## config.mk

```make
export PLATFORM = asap7
export DESIGN_NAME = count_step_ctrl
export DESIGN_NICKNAME = d
export VERILOG_FILES = /design/src/rtl/count_step_ctrl.sv
export SDC_FILE = /design/constraint.sdc
export NUM_CORES = 1
export LEC_CHECK = 0
export ABC_CLOCK_PERIOD_IN_PS = 250
export BUFFER_PORTS_ARGS = -buffer_cell BUFx2_ASAP7_75t_R
export CAP_MARGIN = 30
export CORE_ASPECT_RATIO = 0.8
export CORE_UTILIZATION = 30
export CORNER = TC
export CTS_CLUSTER_SIZE = 40
export DETAILED_ROUTE_END_ITERATION = 10
export GPL_TIMING_DRIVEN = 0
export PLACE_DENSITY = 0.54
export SLEW_MARGIN = 5
export SYNTH_ARGS = -nofsm -noshare
export SYNTH_HDL_FRONTEND = slang
export SYNTH_SLANG_ARGS = --single-unit
```

## constraint.sdc

```tcl
# times in ps, capacitances in fF
create_clock -name clock -period 250 [get_ports clock]
set_clock_uncertainty 5 [all_clocks]
set_input_delay 12.5 -clock clock [delete_from_list [all_inputs] [get_ports clock]]
set_output_delay 12.5 -clock clock [all_outputs]
set_load 0.5 [all_outputs]
```

## src/rtl/count_step_ctrl.sv

```systemverilog
// Burst sequencer for a multiple-step accumulating counter: issues n_steps enable pulses of size step.
// Define COUNT_STEP_CHECK_EN to include the expected-sum accumulator and the end-of-burst compare (err).
module count_step_ctrl #(
  parameter int BIT_SZ = 10,
  parameter int GAP    = 0
) (
  input  logic              clock,
  input  logic              reset,
  input  logic              start,
  input  logic [BIT_SZ-1:0] step,
  input  logic [7:0]        n_steps,
  input  logic              hold,
  input  logic [BIT_SZ-1:0] count_in,
  output logic              cnt_enable,
  output logic [BIT_SZ-1:0] cnt_multiple,
  output logic              busy,
  output logic              done,
  output logic              err,
  output logic [7:0]        steps_left
);

  typedef enum logic [1:0] {S_IDLE, S_PULSE, S_GAP, S_CHECK} state_t;

  // Gap counter is loaded with GAP-1 and runs down to 0, giving exactly GAP idle cycles.
  localparam logic [7:0] GAP_LAST = 8'((GAP > 0) ? GAP - 1 : 0);

  state_t            state_q, state_d;
  logic [BIT_SZ-1:0] step_q, step_d;
  logic [7:0]        left_q, left_d;
  logic [7:0]        gap_q, gap_d;
  logic              fire;
`ifdef COUNT_STEP_CHECK_EN
  logic [BIT_SZ-1:0] exp_q, exp_d;
  logic              err_q, err_d;
`else
  logic              unused_count_in;
  assign unused_count_in = ^count_in;
`endif

  always_comb begin
    state_d = state_q;
    step_d  = step_q;
    left_d  = left_q;
    gap_d   = gap_q;
    fire    = 1'b0;
`ifdef COUNT_STEP_CHECK_EN
    exp_d   = exp_q;
    err_d   = err_q;
`endif
    case (state_q)
      S_IDLE: begin
        if (start) begin
          step_d  = step;
          left_d  = n_steps;
          state_d = (n_steps != 8'd0) ? S_PULSE : S_CHECK;
`ifdef COUNT_STEP_CHECK_EN
          exp_d   = count_in;
          err_d   = 1'b0;
`endif
        end
      end
      S_PULSE: begin
        if (!hold) begin
          fire   = 1'b1;
          left_d = left_q - 8'd1;
`ifdef COUNT_STEP_CHECK_EN
          exp_d  = exp_q + step_q;
`endif
          if (left_q == 8'd1) begin
            state_d = S_CHECK;
          end else if (GAP > 0) begin
            state_d = S_GAP;
            gap_d   = GAP_LAST;
          end
        end
      end
      S_GAP: begin
        if (gap_q == 8'd0) state_d = S_PULSE;
        else               gap_d   = gap_q - 8'd1;
      end
      S_CHECK: begin
        // count_in already includes the last pulse here: the counter updated at the previous edge.
        state_d = S_IDLE;
`ifdef COUNT_STEP_CHECK_EN
        err_d   = (count_in != exp_q);
`endif
      end
      default: state_d = S_IDLE;
    endcase
  end

  always_ff @(posedge clock) begin
    if (reset) begin
      state_q <= S_IDLE;
      step_q  <= '0;
      left_q  <= '0;
      gap_q   <= '0;
`ifdef COUNT_STEP_CHECK_EN
      exp_q   <= '0;
      err_q   <= 1'b0;
`endif
    end else begin
      state_q <= state_d;
      step_q  <= step_d;
      left_q  <= left_d;
      gap_q   <= gap_d;
`ifdef COUNT_STEP_CHECK_EN
      exp_q   <= exp_d;
      err_q   <= err_d;
`endif
    end
  end

  // Enable is combinational on hold so a held PULSE cycle issues nothing.
  assign cnt_enable   = fire;
  assign busy         = (state_q != S_IDLE);
  assign done         = (state_q == S_CHECK);
  assign cnt_multiple = busy ? step_q : '0;
  assign steps_left   = left_q;
`ifdef COUNT_STEP_CHECK_EN
  assign err          = err_q;
`else
  assign err          = 1'b0;
`endif

endmodule

```

Yosys cells after proc, flatten, opt, wreduce, memory -nomap -nowiden
Cells that the tools add are included.

cells by class
  reductions and logical operators = 9
  add/subtract/negate cells = 2
  eq/ne operators = 8
  muxes and demuxes = 12
  bitwise gates (word level) = 1

operator list
  operator                                              number
  two-way mux 8 bit                                     2
  one-hot mux 8 bit (2 select lines)                    1
  subtractor 8 x 1 -> 8 bit (second input constant)     2
  two-way mux 10 bit                                    1
  two-way mux 2 bit                                     5
  equality test 8 x 1 -> 1 bit (second input constant)  1
  zero test 8 bit                                       1
  != test 2 bit (second input constant)                 4
  one-hot mux 2 bit (4 select lines)                    1
  nonzero test 8 bit                                    1
  equality test 2 bit (second input constant)           2
  AND reduction 2 bit                                   2
  AND reduction 4 bit                                   1
  nonzero test 2 bit                                    2
  AND reduction 3 bit                                   1
  equality test 2 x 1 -> 1 bit (second input constant)  1
  zero test 2 bit                                       1
  two-way mux 1 bit                                     2
  NOT 1 bit                                             1

storage, ports and cells
  output and inout port bits = 22
  word-level logic and storage cells = 36
  input port bits = 32
  register bits = 28

Logic depth before layout (Yosys ltp)
Gate-level depths: netlist (run 1).

  word-level depth = 4
  depth in mapped cells = 6
  gate-level depth less buffers = 4

Worst setup path before layout (run 1)
Ideal clock, no wire load.

  path kind = register -> register
  start point = reg gap_q[0]
  end point = reg gap_q[5]
  slack = -3.3 ps
  data arrival time = 229.4 ps
  setup time = 18.9 ps
  buffers on the path = 0
  stages on the path, launching flop included = 5
  clock period less this slack = 253.3 ps
  required time = 226.1 ps
  cells stage by stage = DFFHQNx1 -> AND4x2 -> AOI211x1 -> NAND2x1 -> OA21x2

on the way
  longest elaborated chain between the ends = 3
  elaborated cells between the ends (all ways) = 4
  classes of those cells = add/sub: 1; bitwise: 1; reduce/logical: 2

ends and longest elaborated chain
  item                                                                               line  RTL
  start, declared                                                                    30    logic [7:0] gap_q, gap_d;
  start signal, assigned                                                             106   gap_q <= gap_d;
  parallel branches: the longest is 3 deep, another holds subtractor 8 x 1 -> 8 bit  --

Several ways; the timed one is not identified.
A chain may end at the register's enable or synchronous reset.

Worst setup path after layout (run 1)
  start point = reg gap_q[0]
  end point = reg state_q[0]

on the way
  longest elaborated chain between the ends = 3

ends and longest elaborated chain
  item                                  line  RTL
  zero test 8 bit                       78    if (gap_q == 8'd0) state_d = S_PULSE;
  != test 2 bit (no source line)        --
  AND reduction 4 bit (no source line)  --
  end signal, assigned                  103   state_q <= state_d;
  end, declared                         27    state_t state_q, state_d;

No other way between the ends.

==> flow_summary.yaml, run 1 <==
yosys:
  syn_nets: 214
  yosys_warnings: 1
  syn-cell-area_um2: 22.7
  syn-instance-count: 182
  ys_ff_latch: 28
  syn_area_per_cell_um2: 0.124
  yosysUniqueCellTypes: 29
  ys_seq_area_share_pct: 36.0
sta:
  final-hold-violation-count: 0
  rsz0062_at_grt: "no"
  fin_crit_sh_pct: 96.3
  tns_ps: 0
  setup_viol: 0
  slew_headroom_pct: 82.2
  hold_ws_ps: 2.99
  fmax_mhz: 4150
  worstMarginPinSlew_ps: 56.9
  fin_crit_ps: 241
  slew_viol_final: 0
power:
  power_frac_comb_pct: 31.5
  netSwitchingPower_w: 0.0000964
  seqPwrFrac_pct: 49.1
  internal_power_w: 0.000218
  p_clk_share_pct: 19.4
  powerDensity_mw_per_mm2: 10300
  vdd_drop_max_mv: 3.11
  p_leak_nw: 27.3
  swShare_pct: 30.6
grt:
  grt_first_pass_wirelength_um: 816
  grt-ovfl-total: 0
  grt_usage_pct: 5.49
  grt_pass1_vias: 1804
  grt_max_degree: 16
clock_tree:
  cts.path.max_buffers: 2
  cts_num_sinks: 28
  cts-root-buf: "BUFx2"
  tritoncts: "done"
  clkLatencyLatePin_ps: 53
  path_clk_slew_ps: 50
  cts_buffers: 3
  htreeDepth: 1
die:
  io_pins: 54
  start_util_pct: 31.0
  num_rows: 28
  dieArea_um2: 115
  core_um2: 73.1
  die_w_um: 11.7
  dieHeight_um: 9.77
drt:
  wl_m4_um: 43
  routed-wl-m3_um: 228
  via_per_inst: 5.97
  antenna_left: 0
  drt-m2-wl_um: 225
  dr_total_vias: 1906
  drc: 0
  wirelength_um: 518
  highest_layer: "M5"
  dr.pass1.iters: 3
  wire_per_inst_um: 1.62
  drtIter0Drc: 32
layout:
  syn_to_final_growth_pct: 34.9
  layout.cells.non_filler: 319
  diodes: 0
  nFillCells: 398
  nets: 296
  regArea_um2: 8.16
  final_cell_mix: "BUFx2, DFFHQNx1, INVx1, NAND2x1, OA21x2"
  multiInputGateArea_um2: 12.8
  layout_commonest_cell: "BUFx2"
  drive_gt1_share_pct: 52.9
placement:
  place_congestion: 0.520
  place_hpwl_um: 369
  portBuffers: 41
  dpl.cell_count: 279
critical_path:
  crit_path_max_incr_delay_ps: 70
  crit_arrival_ps: 280
  crit_chain: "AND4x2 > AOI211x1 > BUFx3 > OR4x1 > INVx1"
  worst-setup-path-type: "reg2reg"
  crit_slowest_cell: "DFFHQNx1"
  worstSetupEndpointType: "flip-flop"
  cp-start-kind: "flip-flop"
  required_ps: 289
  crit_fanout: 6
outcome:
  status: "completed"
run:
  maxCapViolCount: 0
hold_path:
  hold_class: "in2reg"
[kinds of logic after synthesis]
logic type / Yosys count / share of synthesized area [%]
simple gates: 67 / 27.2
compound gates: 53 / 27.4
buf+inv: 31 / 7.72
flops: 28 / 36.0
xor+xnor: 2 / 1.42
other cells: 1 / 0.193
[state kept, by name, summed over array words and instances (netlist names)]
name        flops
step_q         10
steps_left      8
state_q         2
gap_q           8
[critical path, delay by kind of cell (launching register included)]
kind                   cells  cell delay [ps]
flip-flops                 1               70
AND/OR/NAND/NOR            2               85
buffers and inverters      2               43
AO/OA/AOI/OAI              1               29
[worst paths after layout]
check / start / to / slack [ps] / cells after the start
max reg2reg: gap_q[0]$_SDFFE_PP0P_ / state_q[0]$_SDFFE_PP0P_ / 9 / 5
min reg2reg: gap_q[7]$_SDFFE_PP0P_ / gap_q[7]$_SDFFE_PP0P_ / 52 / 1
min: start / state_q[0]$_SDFFE_PP0P_ / 3 / 5
max: gap_q[0]$_SDFFE_PP0P_ / state_q[0]$_SDFFE_PP0P_ / 9 / 5
[final cells by class]
cell class	instances	share of cell area (%)
multi-input combinational	122	41.7
sequential	28	26.7
timing repair buffer	77	18.7
tap	56	5.34
buffer	12	3.44
inverter	19	2.77
clock buffer	4	1.10
tie	1	0.143
[Yosys cell counts]
| cell type | instances | area, µm² |
|---|---|---|
| NAND2x1 | 16 | 1.40 |
| OAI22x1 | 1 | 0.146 |
| INVx1 | 18 | 0.787 |
| AND4x2 | 2 | 0.233 |
| AO22x1 | 1 | 0.131 |
| OR4x1 | 4 | 0.408 |
| NAND3x1 | 1 | 0.160 |
| AOI21x1 | 6 | 0.700 |
| AND3x1 | 9 | 0.787 |
| AO32x1 | 1 | 0.117 |
| OR2x2 | 2 | 0.175 |
| AO211x2 | 1 | 0.233 |
| DFFHQNx1 | 28 | 8.16 |
| NOR2x1 | 13 | 1.14 |
| AOI211x1 | 2 | 0.350 |
| OA211x2 | 13 | 1.52 |
| TIELOx1 | 1 | 0.0437 |
| AO21x1 | 7 | 0.612 |
| AND2x2 | 10 | 0.875 |
| OA21x2 | 15 | 1.53 |
| BUFx2 | 10 | 0.729 |
| OR3x1 | 4 | 0.350 |
| AOI221x1 | 2 | 0.408 |
| XNOR2x2 | 2 | 0.321 |
| INVx2 | 1 | 0.0583 |
| AND4x1 | 4 | 0.408 |
| AND5x1 | 2 | 0.233 |
| OAI21x1 | 4 | 0.467 |
| BUFx3 | 2 | 0.175 |
[through the flow]
stage          utilization [%]  worst slack (ps)  power (W)  cell area, µm²
6_report                  41.8              9.19   0.000315            30.6
5_1_grt                   41.8              1.58   0.000325            30.6
4_1_cts                   41.2             0.187   0.000314            30.1
3_5_place_dp              37.3             -24.8   0.000249            27.3
3_3_place_gp              37.3             -26.2   0.000249            27.3
2_1_floorplan                -             -3.29   0.000226            22.7
[routing by layer]
metal | up-vias | GRT usage (%)
M1 | 791 | -
M2 | 999 | 12.7
M3 | 91 | 9.98
M4 | 25 | 2.67
M5 | 0 | 1.59
M6 | 0 | 0
M7 | - | 0
[power groups by stage]
stage	Clock, W	Combinational [W]	Sequential [W]
2_1_floorplan	0	0.0000667	0.000159
3_3_place_gp	0	0.0000887	0.000161
3_5_place_dp	0	0.0000884	0.000161
4_1_cts	0.0000624	0.0000975	0.000155
5_1_grt	0.0000657	0.000104	0.000155
6_report	0.0000610	0.0000991	0.000155
[repair_timing]
item                                    4_1_cts  5_1_grt
gates resized for setup                       3        5
hold buffers                                 30        0
endpoints found under the setup margin       18       12
gates cloned                                  0        1
pin swaps                                     1        1
setup buffers                                 3        2
hold endpoints to repair                     21        0
Power figures use the tool's default switching activity.
==> inputs of run 2 (changes only) <==
ABC_CLOCK_PERIOD_IN_PS = 310   (was 250)
PLACE_DENSITY = 0.53   (was 0.54)
clock period = 310 ps   (was 250 ps; I/O delays follow)
==> run 2 against run 1 <==
  * Global-route usage grew 0.18 points
  * Routed wire length is the same
  * Highest routed layer unchanged
  * Non-clock buffer count shrank 9
  * Maximum frequency shrank 14%
  * Sequential power shrank 19%
  * Die area is the same
  * Count of clock-buffer cells in the layout shrank 1
  * Via count shrank 1.7%
  * Critical endpoint is now gap_q[5]$_SDFFE_PP0P_
  * Largest cell class unchanged
==> flow_summary.yaml, run 2 (synthesized netlist as in run 1, its figures left out) <==
clock_tree:
  htreeDepth: 1
  ctsResizeCount: 0
  clkLatencyLatePin_ps: 54
  cts.path.max_buffers: 2
  tritoncts: "done"
  cts-root-buf: "BUFx2"
  cts_num_sinks: 28
  cts_buffers: 3
  path_clk_slew_ps: 49
outcome:
  status: "completed"
grt:
  grt_first_pass_wirelength_um: 847
  grt_max_degree: 17
  use_m3_pct: 9.88
  grt_util_m4_pct: 2.22
  grt-busiest-layer: "M2"
  grt.m2_usage_pct: 13.8
  grt-ovfl-total: 0
  grt_pass1_vias: 1800
  grt_usage_pct: 5.66
critical_path:
  worstSetupEndpointType: "flip-flop"
  crit_fanout: 10
  required_ps: 350
  crit_arrival_ps: 319
  crit_chain: "AND4x2 > AOI211x1 > NAND2x1 > OA21x2"
  crit_slowest_cell: "DFFHQNx1"
  crit_path_max_incr_delay_ps: 75
  worst-setup-path-type: "reg2reg"
  cp-start-kind: "flip-flop"
  path_buf_inv: 0
  crit_family: "simple AND/OR/NAND/NOR gates"
power:
  netSwitchingPower_w: 0.0000782
  p_leak_nw: 25.5
  power_frac_comb_pct: 31.2
  powerDensity_mw_per_mm2: 8380
  internal_power_w: 0.000169
  seqPwrFrac_pct: 50.4
  p_clk_share_pct: 18.5
  vdd_drop_max_mv: 2.26
  swShare_pct: 31.6
placement:
  place_congestion: 0.522
  portBuffers: 41
  place_hpwl_um: 370
layout:
  top_register: "step_q"
  nFillCells: 388
  utilization_pct: 40.4
  nets: 287
  drive_gt1_share_pct: 51.2
  syn_to_final_growth_pct: 30.4
  final_cell_mix: "BUFx2, DFFHQNx1, INVx1, NAND2x1, OA21x2"
  diodes: 0
  largest_reg_flops: 10
  layout_commonest_cell: "BUFx2"
sta:
  setup_viol: 0
  fin_crit_sh_pct: 90.0
  fin_crit_ps: 279
  rsz0062_at_grt: "no"
  fmax_mhz: 3580
  worstMarginPinSlew_ps: 123
  final-hold-violation-count: 0
  slew_viol_final: 0
  slew_headroom_pct: 61.7
  tns_ps: 0
run:
  maxCapViolCount: 0
die:
  die_w_um: 11.7
  num_rows: 28
  dieArea_um2: 115
  start_util_pct: 31.0
  dieHeight_um: 9.77
  core_um2: 73.1
  io_pins: 54
drt:
  drc: 0
  drt-m2-wl_um: 230
  via_per_inst: 6.04
  dr_total_vias: 1873
  wl_m4_um: 41
  dr.pass1.iters: 2
  drtIter0Drc: 50
  antenna_left: 0
  wire_per_inst_um: 1.67
  wirelength_um: 518
  routed-wl-m3_um: 224
hold_path:
  hold_class: "in2reg"
==> run 2: tightest hold or removal path, delay by kind of cell <==
kind	cells	cell delay, ps
AOI/OAI and AO/OA	3	51
buffers and inverters	1	17
==> run 2: final cells by class <==
cell class | count | area [µm²] | area share, %
clock inverters | 1 | 0.0729 | 0.247
inverters | 19 | 0.846 | 2.86
clock buffers | 3 | 0.219 | 0.740
flip-flops and latches | 28 | 8.16 | 27.6
tie cells | 1 | 0.0437 | 0.148
multi-input cells | 122 | 12.7 | 43.0
repair buffers | 68 | 4.96 | 16.8
well taps | 56 | 1.63 | 5.53
plain buffers | 12 | 0.904 | 3.06
==> run 2: worst paths after layout <==
path / startpoint / end / slack (ps) / cells after the start
hold reg to reg: gap_q[7]$_SDFFE_PP0P_ / gap_q[7]$_SDFFE_PP0P_ / 51 / 1
hold / removal: n_steps[5] / steps_left[5]$_SDFFE_PP0P_ / 4 / 4
setup / recovery: gap_q[0]$_SDFFE_PP0P_ / gap_q[5]$_SDFFE_PP0P_ / 31 / 4
setup reg to reg: gap_q[0]$_SDFFE_PP0P_ / gap_q[5]$_SDFFE_PP0P_ / 31 / 4
==> run 2: power groups by stage <==
stage	clock [W]	combinational (W)	sequential, W
floorplan	0	0.0000538	0.000128
global placement	0	0.0000717	0.000130
detailed placement	0	0.0000715	0.000130
CTS	0.0000469	0.0000777	0.000125
global route	0.0000492	0.0000812	0.000125
finish	0.0000457	0.0000772	0.000125
==> run 2: metal layers <==
metal  share of wire, %  up-vias
M4                  7.9       22
M3                   43       85
M2                   44      993
M1                    -      773
M5                  4.2        0
M7                    0        -
M6                    0        0
==> run 2: through the flow <==
stage	hold WS [ps]	instance area (µm²)	power (W)	instances	setup WS, ps
floorplan	29.9	22.7	0.000182	182	56.7
global placement	42.2	27.3	0.000201	279	33.1
detailed placement	42.0	27.3	0.000201	279	32.2
CTS	2.04	29.5	0.000249	310	30.6
global route	2.25	29.5	0.000256	310	21.1
finish	3.85	29.5	0.000248	310	31.0
==> run 2: what timing repair did <==
| action | CTS | global route |
|---|---|---|
| setup buffers | 0 | 0 |
| hold buffers | 27 | 0 |
| endpoints found under the hold margin | 19 | 0 |
==> inputs of run 3 (changes only) <==
ABC_AREA = 1   (was not set)
PLACE_DENSITY = 0.52   (was 0.53)
==> run 3 against run 2 <==
  * Die area rose by 7.2%
  * Count of clock-buffer cells in the layout did not move
  * Sequential cell count unchanged
  * Synthesized cell count up 19%
  * Clock power about the same
  * Total power is 45% higher
  * Worst setup slack got worse by 4.9 ps
  * Routed wire length decreased by 1.4%
  * Critical endpoint is now cnt_multiple[6]
  * Largest cell class unchanged
==> flow_summary.yaml, run 3 <==
hold_path:
  hold_class: "in2reg"
  whs_path_depth: 3
  holdPathEnd: "step_q[5]$_SDFFE_PP0P_"
  worstHoldStart: "step[5]"
critical_path:
  rr_worst_depth: 6
  crit_arrival_ps: 263
  required_ps: 290
  crit_chain: "AND2x2 > BUFx2 > NOR2x1 > BUFx2"
  worstSetupEndpointType: "primary output"
  r2r_slack_ps: 46
  crit_slowest_cell: "DFFHQNx1"
  r2r_end: "steps_left[5]$_SDFFE_PP0P_"
  crit_path_max_incr_delay_ps: 88
  crit_path_frequent_cell: "BUFx2"
  rr_startpoint: "state_q[1]$_SDFFE_PP0P_"
  crit_fanout: 10
  cp-start-kind: "flip-flop"
  worst-setup-path-type: "reg2out"
clock_tree:
  cts.path.max_buffers: 2
  htreeDepth: 1
  tritoncts: "done"
  clkLatencyLatePin_ps: 54
  path_clk_slew_ps: 51
  cts-root-buf: "BUFx2"
  cts_num_sinks: 28
  cts_buffers: 3
drt:
  wl_m4_um: 37
  drt-m2-wl_um: 250
  drtIter0Drc: 24
  via_per_inst: 5.68
  wire_per_inst_um: 1.54
  dr.pass1.iters: 2
  antenna_left: 0
  routed-wl-m3_um: 200
  wirelength_um: 511
  dr_total_vias: 1880
  drc: 0
sta:
  worstMarginPinSlew_ps: 100
  tns_ps: 0
  final-hold-violation-count: 0
  hold_ws_ps: 2.42
  slew_viol_final: 0
  setup_viol: 0
  fin_crit_ps: 284
  fmax_mhz: 3520
  slew_headroom_pct: 68.6
  fin_crit_sh_pct: 91.6
  rsz0062_at_grt: "no"
yosys:
  yosysUniqueCellTypes: 25
  syn-instance-count: 216
  synth_top_cell_by_area: "DFFHQNx1"
  syn_area_per_cell_um2: 0.114
  synth_area_leaders: "DFFHQNx1, NOR2x1, NAND2x1"
  synth_common_cells: "INVx1, NOR2x1, DFFHQNx1"
  async_flop_share_pct: 0
  synth_top_area_share_pct: 33.1
  syn-cell-area_um2: 24.7
  ys_seq_area_share_pct: 33.1
  ys_ff_latch: 28
  yosysMostFrequentCell: "INVx1"
  syn_nets: 248
  yosys_warnings: 1
  synth_flop_cell: "DFFHQNx1"
layout:
  final_cell_mix: "BUFx2, INVx1, NOR2x1, DFFHQNx1, NAND2x1"
  drive_gt1_share_pct: 35.9
  diodes: 0
  top_register: "step_q"
  largest_reg_flops: 10
  nFillCells: 418
  layout_commonest_cell: "BUFx2"
  nets: 306
  syn_to_final_growth_pct: 23.7
grt:
  grt-ovfl-total: 0
  grt_first_pass_wirelength_um: 837
  grt_usage_pct: 5.32
  grt_max_degree: 17
  grt_pass1_vias: 1771
placement:
  portBuffers: 41
  place_congestion: 0.573
  place_hpwl_um: 397
die:
  start_util_pct: 31.2
  num_rows: 29
  core_um2: 79.1
  die_w_um: 12.1
  dieArea_um2: 123
  io_pins: 54
  dieHeight_um: 10.1
power:
  powerDensity_mw_per_mm2: 11800
  vdd_drop_max_mv: 3.12
  finalPower_w: 0.000359
  p_leak_nw: 25.1
run:
  maxCapViolCount: 0
outcome:
  status: "completed"
[run 3: worst max-delay path: cells and delay by family (launching register included)]
| family | cells | cell delay, ps |
|---|---|---|
| buf+inv | 2 | 64 |
| simple gates | 2 | 56 |
| flops | 1 | 88 |
[run 3: cell type report]
type	instances	area, µm²	area share, %
Timing Repair Buffer	53	3.86	12.7
Tap cell	58	1.69	5.54
Tie cell	1	0.0437	0.143
Inverter	35	1.60	5.26
Sequential cell	28	8.16	26.8
Buffer	10	0.802	2.63
Clock inverter	1	0.0729	0.239
Multi-Input combinational cell	142	14.1	46.1
Clock buffer	3	0.219	0.717
[run 3: where the power goes]
part / switching, W / internal [W] / total [W]
logic: 0.0000942 / 0.0000726 / 0.000167
clock network: 0.0000339 / 0.0000115 / 0.0000454
registers: 0.0000164 / 0.000131 / 0.000147
[run 3: what timing repair did]
action | 4_1_cts | 5_1_grt
hold buffers | 11 | 1
setup buffers | 0 | 0
gates resized for setup | 0 | 0
hold endpoints to repair | 9 | 1
[run 3: cells by family (layout without fill, tap and decap cells)]
family / after synthesis / after routing / synth area share (%)
simple gates: 85 / 85 / 31.7
compound gates: 56 / 56 / 24.6
buf+inv: 45 / 102 / 9.75
flops: 28 / 28 / 33.1
other cells: 1 / 1 / 0.177
xor+xnor: 1 / 1 / 0.650
[run 3: metal layers]
layer | share of wire [%] | track usage (%) | vias to the layer above
M1 | - | - | 798
M7 | 0 | 0 | -
M5 | 4.5 | 1.60 | 0
M6 | 0 | 0 | 0
M4 | 7.2 | 1.84 | 26
M3 | 39 | 8.75 | 82
M2 | 49 | 13.9 | 974
[run 3: worst max path at each step]
stage | startpoint | endpoint | slack, ps | depth (start not counted)
6_report | state_q[1]$_SDFFE_PP0P_ | cnt_multiple[6] | 26 | 4
5_1_grt | state_q[1]$_SDFFE_PP0P_ | cnt_multiple[6] | 12 | 4
4_1_cts | state_q[1]$_SDFFE_PP0P_ | cnt_multiple[6] | 21 | 4
3_5_place_dp | state_q[1]$_SDFFE_PP0P_ | steps_left[5]$_SDFFE_PP0P_ | 64 | 5
3_3_place_gp | state_q[1]$_SDFFE_PP0P_ | steps_left[5]$_SDFFE_PP0P_ | 61 | 5
2_1_floorplan | gap_q[0]$_SDFFE_PP0P_ | gap_q[7]$_SDFFE_PP0P_ | 80 | 7
[run 3: through the flow]
step	cells	setup WS (ps)	instance area, µm²	utilization, %
after floorplan	216	79.8	24.7	-
after CTS	330	21.4	30.4	38.5
after detailed placement	315	63.6	29.3	37.1
final	331	26.1	30.5	38.6
after global placement	315	60.8	29.3	37.1
after global routing	331	12.5	30.5	38.6
